==> src/rtl/timing_meas_pkg.sv <==
// rtl/timing_meas_pkg.sv - shared types and widths for the timing measurement block
package timing_meas_pkg;

  typedef enum logic [1:0] {
    SYNC   = 2'd0,
    ACTIVE = 2'd1,
    VBLANK = 2'd2
  } state_e;

  localparam int ERR_PIX  = 0;
  localparam int ERR_HS   = 1;
  localparam int ERR_GEOM = 2;

  localparam int CNT_W = 16;
  localparam int SUM_W = 32;

endpackage

==> src/rtl/timing_meas_sat_cnt.sv <==
// rtl/timing_meas_sat_cnt.sv - saturating up-counter with clear and enable
// A clear together with enable restarts the count at one, so an event that
// begins a new interval is counted in the same cycle as the clear.
module sat_cnt #(
  parameter int W = 16
) (
  input  logic         clk,
  input  logic         rst,
  input  logic         clr_i,
  input  logic         en_i,
  output logic [W-1:0] cnt_o
);

  logic [W-1:0] cnt_q, cnt_d;

  always_comb begin
    cnt_d = cnt_q;
    if (clr_i) begin
      cnt_d = en_i ? W'(1) : '0;
    end else if (en_i && (cnt_q != '1)) begin
      cnt_d = cnt_q + W'(1);
    end
  end

  always_ff @(posedge clk or posedge rst) begin
    if (rst) cnt_q <= '0;
    else     cnt_q <= cnt_d;
  end

  assign cnt_o = cnt_q;

endmodule

==> src/rtl/timing_meas.sv <==
// rtl/timing_meas.sv - per-frame geometry, pixel checksum, consistency errors and lock
module timing_meas
  import timing_meas_pkg::*;
#(
  parameter int PIXEL_WIDTH = 8,
  parameter int LOCK_FRAMES = 2
) (
  input  logic                   clk,
  input  logic                   rst,
  input  logic [PIXEL_WIDTH-1:0] di_i,
  input  logic                   hs_i,
  input  logic                   vs_i,
  output logic [CNT_W-1:0]       pix_count_o,
  output logic [CNT_W-1:0]       line_count_o,
  output logic [CNT_W-1:0]       hs_count_o,
  output logic [CNT_W-1:0]       vs_count_o,
  output logic [SUM_W-1:0]       frame_sum_o,
  output logic [2:0]             err_o,
  output logic                   meas_valid_o,
  output logic                   locked_o
);

  logic [PIXEL_WIDTH-1:0] di_q;
  logic hs_q, vs_q, hs_dly_q, vs_dly_q;

  state_e           state_q, state_d;
  logic             pub_q, pub_d;
  logic             have_prev_q, have_prev_d;
  logic [CNT_W-1:0] first_pix_q, first_pix_d, first_gap_q, first_gap_d;
  logic [SUM_W-1:0] sum_q, sum_d;
  logic [1:0]       err_q, err_d;

  logic [CNT_W-1:0] pix_count_q, pix_count_d, line_count_q, line_count_d;
  logic [CNT_W-1:0] hs_count_q, hs_count_d, vs_count_q, vs_count_d;
  logic [SUM_W-1:0] frame_sum_q, frame_sum_d;
  logic [2:0]       err_out_q, err_out_d;
  logic             meas_valid_q, meas_valid_d;

  logic [CNT_W-1:0] pix_cnt, line_cnt, gap_cnt, vb_cnt, line_eff;
  logic [3:0]       clean_cnt;
  logic in_sync, in_act, in_vb, act, frame_clr, vs_fall;
  logic hs_rise, line_end, pix_en;
  logic [2:0] pub_err;

  assign in_sync   = (state_q == SYNC);
  assign in_act    = (state_q == ACTIVE);
  assign in_vb     = (state_q == VBLANK);
  // The cycle vs rises already belongs to the blanking interval.
  assign act       = in_act & ~vs_q;
  assign vs_fall   = ~vs_q & vs_dly_q;
  assign hs_rise   = act & hs_q & ~hs_dly_q;
  assign line_end  = in_act & hs_dly_q & (~hs_q | vs_q);
  assign pix_en    = act & hs_q;
  assign frame_clr = in_sync | pub_q;
  assign line_eff  = frame_clr ? '0 : line_cnt;

  sat_cnt #(.W(CNT_W)) u_pix (
    .clk(clk), .rst(rst), .clr_i(frame_clr | hs_rise), .en_i(pix_en), .cnt_o(pix_cnt));
  sat_cnt #(.W(CNT_W)) u_line (
    .clk(clk), .rst(rst), .clr_i(frame_clr), .en_i(hs_rise), .cnt_o(line_cnt));
  sat_cnt #(.W(CNT_W)) u_gap (
    .clk(clk), .rst(rst), .clr_i(frame_clr | hs_rise), .en_i(act & ~hs_q), .cnt_o(gap_cnt));
  sat_cnt #(.W(CNT_W)) u_vb (
    .clk(clk), .rst(rst), .clr_i(in_sync | (in_act & vs_q)),
    .en_i((in_act | in_vb) & vs_q), .cnt_o(vb_cnt));

  always_comb begin
    pub_err           = '0;
    pub_err[ERR_PIX]  = err_q[ERR_PIX];
    pub_err[ERR_HS]   = err_q[ERR_HS];
    pub_err[ERR_GEOM] = have_prev_q &
        ({first_pix_q, line_cnt, first_gap_q, vb_cnt} !=
         {pix_count_q, line_count_q, hs_count_q, vs_count_q});
  end

  sat_cnt #(.W(4)) u_clean (
    .clk(clk), .rst(rst), .clr_i(pub_q & (|pub_err)), .en_i(pub_q & ~(|pub_err)),
    .cnt_o(clean_cnt));

  assign locked_o = (clean_cnt >= 4'(LOCK_FRAMES));

  always_comb begin
    state_d = state_q;
    pub_d   = 1'b0;
    case (state_q)
      SYNC:    if (vs_fall) state_d = ACTIVE;
      ACTIVE:  if (vs_q) state_d = VBLANK;
      VBLANK:  if (vs_fall) begin
        state_d = ACTIVE;
        pub_d   = 1'b1;
      end
      default: state_d = SYNC;
    endcase

    // Line 1 sets the reference length; line 2's rise sets the reference gap.
    first_pix_d = frame_clr ? '0 : first_pix_q;
    if (line_end && line_eff == CNT_W'(1)) first_pix_d = pix_cnt;
    first_gap_d = frame_clr ? '0 : first_gap_q;
    if (hs_rise && line_eff == CNT_W'(1)) first_gap_d = gap_cnt;

    err_d = frame_clr ? '0 : err_q;
    if (line_end && line_eff > CNT_W'(1) && pix_cnt != first_pix_q) err_d[ERR_PIX] = 1'b1;
    if (hs_rise && line_eff > CNT_W'(1) && gap_cnt != first_gap_q) err_d[ERR_HS] = 1'b1;

    sum_d       = (frame_clr ? '0 : sum_q) + (pix_en ? SUM_W'(di_q) : '0);
    have_prev_d = have_prev_q | pub_q;

    pix_count_d  = pix_count_q;
    line_count_d = line_count_q;
    hs_count_d   = hs_count_q;
    vs_count_d   = vs_count_q;
    frame_sum_d  = frame_sum_q;
    err_out_d    = err_out_q;
    meas_valid_d = pub_q;
    if (pub_q) begin
      pix_count_d  = first_pix_q;
      line_count_d = line_cnt;
      hs_count_d   = first_gap_q;
      vs_count_d   = vb_cnt;
      frame_sum_d  = sum_q;
      err_out_d    = pub_err;
    end
  end

  always_ff @(posedge clk or posedge rst) begin
    if (rst) begin
      di_q         <= '0;
      hs_q         <= 1'b0;
      vs_q         <= 1'b0;
      hs_dly_q     <= 1'b0;
      vs_dly_q     <= 1'b0;
      state_q      <= SYNC;
      pub_q        <= 1'b0;
      have_prev_q  <= 1'b0;
      first_pix_q  <= '0;
      first_gap_q  <= '0;
      sum_q        <= '0;
      err_q        <= '0;
      pix_count_q  <= '0;
      line_count_q <= '0;
      hs_count_q   <= '0;
      vs_count_q   <= '0;
      frame_sum_q  <= '0;
      err_out_q    <= '0;
      meas_valid_q <= 1'b0;
    end else begin
      di_q         <= di_i;
      hs_q         <= hs_i;
      vs_q         <= vs_i;
      hs_dly_q     <= hs_q;
      vs_dly_q     <= vs_q;
      state_q      <= state_d;
      pub_q        <= pub_d;
      have_prev_q  <= have_prev_d;
      first_pix_q  <= first_pix_d;
      first_gap_q  <= first_gap_d;
      sum_q        <= sum_d;
      err_q        <= err_d;
      pix_count_q  <= pix_count_d;
      line_count_q <= line_count_d;
      hs_count_q   <= hs_count_d;
      vs_count_q   <= vs_count_d;
      frame_sum_q  <= frame_sum_d;
      err_out_q    <= err_out_d;
      meas_valid_q <= meas_valid_d;
    end
  end

  assign pix_count_o  = pix_count_q;
  assign line_count_o = line_count_q;
  assign hs_count_o   = hs_count_q;
  assign vs_count_o   = vs_count_q;
  assign frame_sum_o  = frame_sum_q;
  assign err_o        = err_out_q;
  assign meas_valid_o = meas_valid_q;

endmodule

==> config.mk <==
export PLATFORM = asap7
export DESIGN_NAME = timing_meas
export DESIGN_NICKNAME = d
export VERILOG_FILES = /design/src/rtl/timing_meas_pkg.sv /design/src/rtl/timing_meas_sat_cnt.sv /design/src/rtl/timing_meas.sv
export SDC_FILE = /design/constraint.sdc
export NUM_CORES = 1
export LEC_CHECK = 0
export BUFFER_PORTS_ARGS = -buffer_cell BUFx2_ASAP7_75t_R
export CAP_MARGIN = 20
export CELL_PAD_IN_SITES_DETAIL_PLACEMENT = 1
export CELL_PAD_IN_SITES_GLOBAL_PLACEMENT = 2
export CORE_MARGIN = 2
export CORE_UTILIZATION = 42
export CORNER = BC
export DETAILED_ROUTE_END_ITERATION = 10
export GPL_ROUTABILITY_DRIVEN = 0
export PLACE_DENSITY_LB_ADDON = 0.2
export SYNTH_ARGS = -nofsm -noshare
export SYNTH_HDL_FRONTEND = slang
export SYNTH_SLANG_ARGS = --single-unit
==> constraint.sdc <==
# times in ps, capacitances in fF
create_clock -name clk -period 820 [get_ports clk]
set_input_delay 205 -clock clk [delete_from_list [all_inputs] [get_ports clk]]
set_output_delay 205 -clock clk [all_outputs]
set_load 0.5 [all_outputs]
==> metrics.md, run 1 <==
| Metric | Value |
|---|---|
| Wire length on M3 | 2.18 mm |
| Slew headroom | -12.1% |
| Worst setup path end | sum_q[27]$_DFF_PP0_ |
| CP Max Fanout | 97 |
| I/O Buffers | 112 |
| Post-cts sizing count | 0 |
| Required time of the worst setup path | 869 ps |
| # rows | 80 |
| Clock slew at reported path FFs | 13 ps |
| Pleak | 110 nW |
| Top-area cell type share of the netlist area | 47.4% |
| Max-cap violations | 0 |
| Worst EP arrival | 606 ps |
| Reg-to-Reg Start | meas_valid_d$_DFF_PP0_ |
| Layout cell share with drive strength beyond 1 | 29.9% |
| Period utilization | 67.9% |
| Top post-synthesis cells by area | DFFASRHQNx1 47%, XOR2x2 6.2%, OA21x2 5.9% |
| Failing checks | slew limit |
| # DRC | 0 |
| Synth Register Bits | 250 |
| Final min period | 557 ps |
| Worst Tran Pin Value | 359 ps |
| Flop pwr share | 38.7% |
| DP Area | 218 µm² |
| Global route total overflow | 0 |
| Via count of the first global-routing pass | 12166 |
| Post-route ant nets | 0 |
| DR pass1 iterations | 4 |
| Netlist cell types | 45 |
| CTS root buf | BUFx8 |
| Max Clk Rate | 1800 MHz |
| Cell taking the most area after synthesis | DFFASRHQNx1 |
| Crit end category | flop |
| Diode count | 0 |
| Routed wl M4 | 311 µm |
| Largest net degree at the start of global routing | 127 |
| First-pass GRT wire length | 7.04 mm |
| Max layer used | M5 |
| Fin Hold WS | 36.4 ps |
| Mean Syn Cell Area | 0.150 µm² |
| Final hold violations | 0 |
| Commonest cells post-synth | 250 x DFFASRHQNx1, 171 x INVx1, 118 x NAND2x1 |
| Switching part of the total | 33.6% |
| Min-delay worst type | flop to flop |
| Setup bufs post-CTS | 0 |
| Nets@finish | 1655 |
| Initial Util | 42.5% |
| CP startpoint | meas_valid_d$_DFF_PP0_ |
| Cell count after synthesis | 1337 |
| Initial DRC Count | 370 |
| Internal | 1.03 mW |
| Unrepaired setup endpoints after global routing | no |
| Max Slew Vio Count | 98 |
| Fin Setup TNS | 0 ps |
| R2R cell count | 9 |
| Clk sinks | 250 |
| Startpoint types | flop |
| Drt total wl | 4.59 mm |
| Combinational power share | 37.4% |
| Final setup viols | 0 |
| Commonest register cell after synthesis | DFFASRHQNx1 |
| Worst-skew pair later-pin latency | 68 ps |
| H-tree levels | 1 |
| Routed WL per cell | 2.53 µm |
| VDD IR-drop max | 3.28 mV |
| Die Span X | 25.8 µm |
| R2R setup slack | 263 ps |
| Top-count cell post-synth | DFFASRHQNx1 |
| Die footprint | 667 µm² |
| Cts bufs inserted | 16 |
| Clk network pwr share | 23.9% |
| Final HPWL DP | 3.36 mm |
| Maximum root-to-sink buffer count | 3 |
| Outcome | complete, but fails checks |
| # hold bufs at CTS | 0 |
| Hold depth | 1 |
| Worst Skew | 7.23 ps |
| Layout area overhead | 12.1% |
| YS warnings | 1 |
| R2r endpoint | sum_q[27]$_DFF_PP0_ |
| Chip Height | 25.8 µm |
| CTS tree | built |
| Post-synthesis sequential area ratio | 47.4% |
| Power density over the cells | 6920 nW/µm² |
| Post-synthesis async set-or-reset flop share | 100% |
| GRT Total Usage | 8.09% |
| I/O Pins | 113 |
| Syn Std Cell Area | 200 µm² |
| Net Switching | 0.521 mW |
| Via density | 7.27 |
| Vias post-DR | 13174 |
| Crit path kind | flop to flop |
| Placeable Area | 470 µm² |
| Total power | 1.55 mW |
| M2 wire length | 1.99 mm |
| Fin area | 224 µm² |
[worst max-delay path: stages, from the launching register on]
cell and delay [ps]:
DFFASRHQNx1 109, BUFx6f 44, AND2x2 87, OA21x2 25, OR3x4 33, AO32x1 24
OA33x2 32, OR4x1 31, OR5x1 37, XNOR2x1 10
[stage by stage]
step | std cells | setup slack (ps) | utilization [%]
global placement | 1783 | 348 | 46.3
CTS | 1811 | 340 | 47.7
finish | 1811 | 263 | 47.7
global route | 1811 | 288 | 47.7
floorplan | 1586 | 139 | -
detailed placement | 1784 | 345 | 46.4
[how the worst min path moves through the flow]
| stage | slack, ps | start | end |
|---|---|---|---|
| 6_report | 36 | have_prev_q$_DFF_PP0_ | have_prev_q$_DFF_PP0_ |
| 3_3_place_gp | 36 | have_prev_q$_DFF_PP0_ | have_prev_q$_DFF_PP0_ |
| 3_5_place_dp | 36 | have_prev_q$_DFF_PP0_ | have_prev_q$_DFF_PP0_ |
| 5_1_grt | 39 | have_prev_q$_DFF_PP0_ | have_prev_q$_DFF_PP0_ |
| 4_1_cts | 37 | have_prev_q$_DFF_PP0_ | have_prev_q$_DFF_PP0_ |
| 2_1_floorplan | 35 | have_prev_q$_DFF_PP0_ | have_prev_q$_DFF_PP0_ |
[cells by family after synthesis]
| kind of cell | synth area share [%] |
|---|---|
| xor gates and xnor gates | 10.8 |
| other | 0.0219 |
| DFF | 47.4 |
| buffers and inverters | 7.14 |
| adders and majority gates | 0.364 |
| and+or+nand+nor | 20.0 |
| AOI/OAI and AO/OA | 14.3 |
[power groups by stage]
stage                     registers, mW  clock network (mW)  logic [mW]
after floorplan                   0.588                   0       0.438
after global placement            0.608                   0       0.580
after detailed placement          0.610                   0       0.585
after CTS                         0.602               0.376       0.587
after global routing              0.609               0.389       0.615
final                             0.600               0.370       0.580
[cell type report]
type | instances | area, µm²
fillers | 2982 | 246
flip-flops and latches | 250 | 94.8
multi-input cells | 832 | 90.9
tie cells | 250 | 10.9
repair buffers | 118 | 8.92
inverters | 174 | 7.74
clock buffers | 25 | 6.07
well taps | 160 | 4.67
clock inverters | 2 | 0.175
[per-layer routing]
| layer | track usage [%] | up-vias |
|---|---|---|
| M7 | 0 | - |
| M6 | 0 | 0 |
| M4 | 1.60 | 95 |
| M2 | 20.6 | 7716 |
| M5 | 1.34 | 0 |
| M1 | - | 4770 |
| M3 | 15.9 | 593 |
[cells in the final DEF, fill, tap and decap left out, types with 43 or more instances in the layout]
cell         instances
AND3x1              53
BUFx2              116
DFFASRHQNx1        250
INVx1              169
NAND2x1            118
OA21x2             116
OAI21x1             66
OR3x1               78
OR4x1               43
TIEHIx1            250
XNOR2x2             56
XOR2x2              77
(Power assumes the default switching activity.)
==> run 2: changes to the inputs <==
--- a/config.mk
+++ b/config.mk
@@ -5,12 +5,13 @@
 export SDC_FILE = /design/constraint.sdc
 export NUM_CORES = 1
 export LEC_CHECK = 0
+export ABC_AREA = 1
 export BUFFER_PORTS_ARGS = -buffer_cell BUFx2_ASAP7_75t_R
 export CAP_MARGIN = 20
 export CELL_PAD_IN_SITES_DETAIL_PLACEMENT = 1
 export CELL_PAD_IN_SITES_GLOBAL_PLACEMENT = 2
 export CORE_MARGIN = 2
-export CORE_UTILIZATION = 42
+export CORE_UTILIZATION = 38
 export CORNER = BC
 export DETAILED_ROUTE_END_ITERATION = 10
 export GPL_ROUTABILITY_DRIVEN = 0
==> constraint.sdc (replaced) <==
# times in ps, capacitances in fF
create_clock -name clk -period 467 [get_ports clk]
set_input_delay 116.75 -clock clk [delete_from_list [all_inputs] [get_ports clk]]
set_output_delay 116.75 -clock clk [all_outputs]
set_load 0.5 [all_outputs]
==> metrics.md, run 2 <==
| Metric | Value |
|---|---|
| Outcome | finished, final reports clean |
| Post-synthesis async set-or-reset flop share | 100% (unchanged) |
| Clk network pwr share | 43.9% (+20 points) |
| Unrepaired setup endpoints after global routing | no |
| Initial Util | 38.5% (-4.0 points) |
| Reg-to-Reg Start | state_q[1]$_DFFE_PP0P_ |
| Mean Syn Cell Area | 0.140 µm² (-6.2%) |
| Worst setup path end | u_line.cnt_o[5]$_DFFE_PP0P_ |
| Worst path depth | 10 (+1) |
| Top delay family on crit path | buffers and inverters |
| Cell count after synthesis | 1595 (+19%) |
| Syn Std Cell Area | 224 µm² (+12%) |
| DP Area | 244 µm² (+12%) |
| Worst path cell trace | INVx1 > NOR2x1 > NAND2x1 > NOR2x2 > NOR2x2 > INVx2 > OAI21x1 > INVx2 > AOI21x1 > AOI211x1 |
| Final setup viols | 0 (unchanged) |
| Worst Tran Pin Value | 241 ps (-117 ps) |
| Pleak | 125 nW (+14%) |
| Commonest cells post-synth | 250 x DFFASRHQNx1, 245 x INVx1, 230 x NOR2x1 |
| H-tree levels | 1 (unchanged) |
| Crit end category | flop |
| YS warnings | 1 (unchanged) |
| Routed WL per cell | 2.17 µm (-15%) |
| Min-delay worst type | flop to flop |
| Maximum root-to-sink buffer count | 3 (unchanged) |
| Final-layout fill cell count | 3619 (+21%) |
| Post-synthesis sequential area ratio | 42.3% (-5.0 points) |
| Clock slew at reported path FFs | 13 ps (about the same) |
| Layout cell share with drive strength beyond 1 | 19.1% (-11 points) |
| Fin Hold WS | 38.0 ps (+1.54 ps) |
| Fin area | 251 µm² (+12%) |
| Final min period | 351 ps (-205 ps) |
| Chip Height | 28.3 µm (+9.5%) |
| Net Switching | 0.581 mW (+12%) |
| CP Max Fanout | 21 (-78%) |
| Power density over the cells | 6260 nW/µm² (-9.4%) |
| Required time of the worst setup path | 517 ps (-352 ps) |
| Top-count cell post-synth | DFFASRHQNx1 |
| Fin Setup TNS | 0 ps (unchanged) |
| Diode count | 0 (unchanged) |
| Slew headroom | 24.6% (+37 points) |
| CTS root buf | BUFx8 |
| Final hold violations | 0 (unchanged) |
| Die footprint | 799 µm² (+20%) |
| Netlist cell types | 39 (-13%) |
| Cts bufs inserted | 17 (+1) |
| Commonest register cell after synthesis | DFFASRHQNx1 |
| Worst EP arrival | 402 ps (-204 ps) |
| I/O Pins | 113 (unchanged) |
| Via count of the first global-routing pass | 13473 (+11%) |
| Clk sinks | 250 (unchanged) |
| Initial DRC Count | 210 (-43%) |
| Die Span X | 28.3 µm (+9.5%) |
| Fin worst setup slack | 116 ps (-148 ps) |
| CP max stage cell | OAI21x1 |
| Final HPWL DP | 3.41 mm (+1.4%) |
| Top-area cell type share of the netlist area | 42.3% (-5.0 points) |
| # rows | 89 (+11%) |
| Period utilization | 75.2% (+7.3 points) |
| Max-cap violations | 0 (unchanged) |
| Layout area overhead | 12.3% |
| Top post-synthesis cells by area | DFFASRHQNx1 42%, NOR2x1 9.0%, NAND2x1 7.3% |
| # DRC | 0 (unchanged) |
| Worst Skew | 6.88 ps (-0.351 ps) |
| Vias post-DR | 13885 (+5.4%) |
| Number of buffers and inverters on the critical path | 3 (+2) |
| Max Slew Vio Count | 0 (-100%) |
| Crit path kind | flop to flop |
| Drt total wl | 4.57 mm (-0.46%) |
| VDD IR-drop max | 3.52 mV (+7.1%) |
| R2R setup slack | 116 ps (-148 ps) |
| I/O Buffers | 112 (unchanged) |
| Synth Register Bits | 250 (unchanged) |
| Setup bufs post-CTS | 0 (unchanged) |
| Internal | 0.993 mW (-3.6%) |
| Max Clk Rate | 2850 MHz (+58%) |
| Switching part of the total | 36.9% (+3.3 points) |
| Flop pwr share | 34.2% (-4.5 points) |
| Combinational power share | 21.8% (-16 points) |
| # hold bufs at CTS | 0 (unchanged) |
| Max incr delay on CP | 68 ps (-42 ps) |
| Post-route ant nets | 0 (unchanged) |
| Most frequent cells in the layout | 250 x DFFASRHQNx1, 250 x TIEHIx1, 244 x INVx1, 230 x NOR2x1, 188 x NAND2x1 |
| Global route total overflow | 0 (unchanged) |
| Nets@finish | 1935 (+17%) |
| CTS tree | built |
| Startpoint types | flop |
| Via density | 6.58 (-9.5%) |
| Pre-CTS setup slack | 116 ps (-229 ps) |
| Cell taking the most area after synthesis | DFFASRHQNx1 |
| Worst-skew pair later-pin latency | 68 ps (about the same) |
| Largest net degree at the start of global routing | 124 (-2.4%) |
| R2r endpoint | u_line.cnt_o[5]$_DFFE_PP0P_ |
| GRT Total Usage | 6.89% (-1.2 points) |
| Post-cts sizing count | 0 (unchanged) |
| Total power | 1.57 mW (+1.5%) |
| Placeable Area | 581 µm² (+24%) |
| DR pass1 iterations | 3 (-1) |
| CP startpoint | state_q[1]$_DFFE_PP0P_ |
| R2R cell count | 10 (+1) |
| First-pass GRT wire length | 7.27 mm (+3.2%) |
-- run 2: cell count changes in the layout (fill, tap and decap cells not counted), moves of 41 or more --
cell	delta
INVx1	+75
OR4x1	-41
NAND2x1	+70
NOR2x1	+201
OA21x2	-106
OR3x1	-74
NAND3x1	+41
AO21x1	+93
-- run 2: final cells by class --
class | instances | area, µm² | share of cell area, %
Tie cell | 250 | 10.9 | 4.35
Clock buffer | 25 | 6.27 | 2.49
Tap cell | 178 | 5.19 | 2.07
Sequential cell | 250 | 94.8 | 37.7
Multi-Input combinational cell | 1023 | 112 | 44.5
Clock inverter | 3 | 0.627 | 0.249
Inverter | 253 | 11.3 | 4.49
Timing Repair Buffer | 127 | 10.4 | 4.13
-- run 2: metal layers --
metal,share of wire [%],wire length (µm),track usage (%)
M2,43,1950,16.6
M3,49,2250,14.3
M4,5.8,263,1.58
M5,2.3,104,0.991
M6,0,0,0
M7,0,0,0
-- run 2: logic make-up (layout without fill, tap and decap cells) --
family,count (synthesis),count (layout),share of synthesized area [%]
simple gates,609,609,26.7
xor+xnor,142,142,10.3
compound gates,271,271,12.9
other cells,1,250,0.0195
flops,250,250,42.3
buf+inv,321,408,7.67
fa+ha+maj,1,1,0.0912
-- run 2: power by group through the flow --
stage | Clock, mW | Combinational [mW] | Sequential (mW)
2_1_floorplan | 0 | 0.328 | 0.535
3_3_place_gp | 0 | 0.342 | 0.550
3_5_place_dp | 0 | 0.348 | 0.551
4_1_cts | 0.706 | 0.349 | 0.540
5_1_grt | 0.728 | 0.367 | 0.540
6_report | 0.692 | 0.343 | 0.539
-- run 2: per-stage QoR --
| step | cells | util [%] |
|---|---|---|
| after floorplan | 1844 | - |
| after global placement | 2077 | 41.9 |
| after detailed placement | 2080 | 42.0 |
| after CTS | 2108 | 43.2 |
| after global routing | 2109 | 43.2 |
| final | 2109 | 43.2 |
-- run 2: how the worst min path moves through the flow --
stage	cells past startpoint	to	slack, ps	startpoint
after floorplan	1	have_prev_q$_DFF_PP0_	36	have_prev_q$_DFF_PP0_
after global placement	1	have_prev_q$_DFF_PP0_	37	have_prev_q$_DFF_PP0_
after detailed placement	1	have_prev_q$_DFF_PP0_	38	have_prev_q$_DFF_PP0_
after CTS	1	first_gap_q[8]$_DFFE_PP0P_	36	u_gap.cnt_o[8]$_DFFE_PP0P_
after global routing	1	first_gap_q[8]$_DFFE_PP0P_	39	u_gap.cnt_o[8]$_DFFE_PP0P_
final	1	first_gap_q[8]$_DFFE_PP0P_	38	u_gap.cnt_o[8]$_DFFE_PP0P_
-- run 2: worst reg2reg max path, stage by stage (launching register included) --
cell	delay, ps
DFFASRHQNx1	60
INVx1	26
NOR2x1	21
NAND2x1	20
NOR2x2	18
NOR2x2	11
INVx2	44
OAI21x1	70
INVx2	40
AOI21x1	13
AOI211x1	11
==> run 3: changes to the inputs <==
--- a/config.mk
+++ b/config.mk
@@ -5,13 +5,13 @@
 export SDC_FILE = /design/constraint.sdc
 export NUM_CORES = 1
 export LEC_CHECK = 0
-export ABC_AREA = 1
+export ABC_AREA = 0
 export BUFFER_PORTS_ARGS = -buffer_cell BUFx2_ASAP7_75t_R
 export CAP_MARGIN = 20
 export CELL_PAD_IN_SITES_DETAIL_PLACEMENT = 1
 export CELL_PAD_IN_SITES_GLOBAL_PLACEMENT = 2
 export CORE_MARGIN = 2
-export CORE_UTILIZATION = 38
+export CORE_UTILIZATION = 42
 export CORNER = BC
 export DETAILED_ROUTE_END_ITERATION = 10
 export GPL_ROUTABILITY_DRIVEN = 0
==> constraint.sdc (replaced) <==
# times in ps, capacitances in fF
create_clock -name clk -period 340 [get_ports clk]
set_input_delay 85 -clock clk [delete_from_list [all_inputs] [get_ports clk]]
set_output_delay 85 -clock clk [all_outputs]
set_load 0.5 [all_outputs]
==> metrics.md, run 3 (synthesis results as in run 1) <==
| Metric | Value |
|---|---|
| Final hold violations | 0 (unchanged) |
| # DRC | 0 (unchanged) |
| Die footprint | 667 µm² (-17%) |
| Worst EP arrival | 378 ps (-24 ps) |
| # hold bufs at CTS | 0 (unchanged) |
| Layout area overhead | 14.5% |
| Footprint of the multi-input gates | 91.0 µm² (-19%) |
| GRT busiest layer | M2 |
| Outcome | finished, final reports clean |
| Crit path kind | flop to flop |
| Cts bufs inserted | 15 (-2) |
| Initial DRC Count | 268 (+28%) |
| Required time of the worst setup path | 389 ps (-128 ps) |
| Global route total overflow | 0 (unchanged) |
| Clk sinks | 250 (unchanged) |
| Startpoint types | flop |
| Clock slew at reported path FFs | 13 ps (about the same) |
| DP Area | 223 µm² (-8.6%) |
| Crit end category | flop |
| Via density | 7.21 (+9.5%) |
| Die Span X | 25.8 µm (-8.7%) |
| Final min period | 329 ps (-22.5 ps) |
| H-tree levels | 1 (unchanged) |
| # rows | 80 (-10%) |
| M4 usage | 1.60% (+0.015 points) |
| Most frequent cells in the layout | 250 x DFFASRHQNx1, 250 x TIEHIx1, 169 x INVx1, 117 x NAND2x1, 116 x OA21x2 |
| GRT Total Usage | 8.11% (+1.2 points) |
| Fin area | 229 µm² (-8.9%) |
| First-pass GRT wire length | 7.05 mm (-2.9%) |
| Min-delay worst type | primary input to flop |
| Final HPWL DP | 3.50 mm (+2.6%) |
| Post-route ant nets | 0 (unchanged) |
| Placeable Area | 470 µm² (-19%) |
| Final setup viols | 0 (unchanged) |
| I/O Buffers | 112 (unchanged) |
| CTS root buf | BUFx8 |
| Power density over the cells | 16400 nW/µm² (+160%) |
| Chip Height | 25.8 µm (-8.7%) |
| Worst-skew pair later-pin latency | 66 ps (-3 ps) |
| VDD IR-drop max | 8.10 mV (+130%) |
| Max Slew Vio Count | 0 (unchanged) |
| Drt total wl | 4.64 mm (+1.6%) |
| Final-layout fill cell count | 3085 (-15%) |
| Nets@finish | 1709 (-12%) |
| Combinational power share | 38.9% (+17 points) |
| DR pass1 iterations | 3 (unchanged) |
| I/O Pins | 113 (unchanged) |
| CTS tree | built |
| Slew headroom | 22.8% (-1.8 points) |
| CP Max Fanout | 26 (+24%) |
| Largest net degree at the start of global routing | 95 (-23%) |
| Max-cap violations | 0 (unchanged) |
| Internal | 2.50 mW (+150%) |
| Switching part of the total | 33.3% (-3.6 points) |
| Via count of the first global-routing pass | 12301 (-8.7%) |
| Grt M2 use | 20.1% (+3.5 points) |
| Worst Tran Pin Value | 247 ps (+5.71 ps) |
| Grt M3 use | 16.6% (+2.4 points) |
| Initial Util | 42.5% (+4.0 points) |
| Period utilization | 96.7% (+21 points) |
| Flop pwr share | 37.8% (+3.6 points) |
| Worst Skew | 6.44 ps (-0.444 ps) |
| Net Switching | 1.25 mW (+110%) |
| Clk network pwr share | 23.2% (-21 points) |
| Diode count | 0 (unchanged) |
| Layout cell share with drive strength beyond 1 | 32.1% (+13 points) |
| Unrepaired setup endpoints after global routing | no |
| Seq. cell area | 94.8 µm² (unchanged) |
| Vias post-DR | 13433 (-3.3%) |
| Max Clk Rate | 3040 MHz (+6.8%) |
| Fin Setup TNS | 0 ps (unchanged) |
| Routed WL per cell | 2.49 µm (+15%) |
| Pleak | 117 nW (-6.8%) |
| Maximum root-to-sink buffer count | 3 (unchanged) |
[run 3: metal layers]
metal	wire, µm	part of all wire (%)
M2	2000	43
M3	2260	49
M4	282	6.1
M5	97	2.1
M6	0	0
M7	0	0
[run 3: per-stage QoR]
step	setup WS, ps	hold WS (ps)	util (%)	cells	power [mW]
after global placement	21.8	36.0	47.4	1839	2.91
final	11.2	19.3	48.7	1864	3.75
after detailed placement	16.4	36.8	47.4	1839	2.92
after global routing	1.14	16.0	48.7	1864	3.90
after floorplan	0.905	34.5	-	1586	2.47
after CTS	12.8	15.8	48.7	1864	3.79
[run 3: power groups by stage]
stage | Combinational (mW) | Clock (mW) | Sequential (mW)
6_report | 1.46 | 0.871 | 1.42
2_1_floorplan | 1.06 | 0 | 1.41
4_1_cts | 1.49 | 0.886 | 1.42
3_3_place_gp | 1.47 | 0 | 1.44
5_1_grt | 1.55 | 0.913 | 1.44
3_5_place_dp | 1.48 | 0 | 1.44
[run 3: repair_timing]
item / 4_1_cts / 5_1_grt
endpoints found under the setup margin: 0 / 1
endpoints found under the hold margin: 0 / 0
setup buffers: 0 / 0
gates resized for setup: 0 / 1
[run 3: worst max-delay path: stages (launching register included)]
cell and delay [ps]:
DFFASRHQNx1 49, BUFx4f 24, NAND2x2 22, NAND2x2 11, BUFx6f 21, BUFx6f 23
OR4x1 37, NAND2x1 12, OR3x1 18, OR2x2 21, OR3x1 19, XNOR2x2 23
AND2x2 14
[run 3: final cells by class]
cell class / instances / share of cell area (%)
inverters: 174 / 3.39
multi-input cells: 832 / 39.7
flip-flops and latches: 250 / 41.4
tie cells: 250 / 4.77
clock buffers: 25 / 2.62
repair buffers: 173 / 6.09
well taps: 160 / 2.04
[run 3: worst paths after layout]
path / start / end / slack, ps / cells past startpoint
min in group asynchronous: rst / u_clean.cnt_o[1]$_DFFE_PP0P_ / 24 / 2
worst max register to register: state_q[1]$_DFFE_PP0P_ / u_line.cnt_o[14]$_DFFE_PP0P_ / 11 / 12
worst min register to register: have_prev_q$_DFF_PP0_ / have_prev_q$_DFF_PP0_ / 37 / 1
worst min-delay path: di_i[6] / di_q[6]$_DFF_PP0_ / 19 / 1
worst max-delay path: state_q[1]$_DFFE_PP0P_ / u_line.cnt_o[14]$_DFFE_PP0P_ / 11 / 12
max in group asynchronous: rst / hs_count_o[10]$_DFFE_PP0P_ / 212 / 3
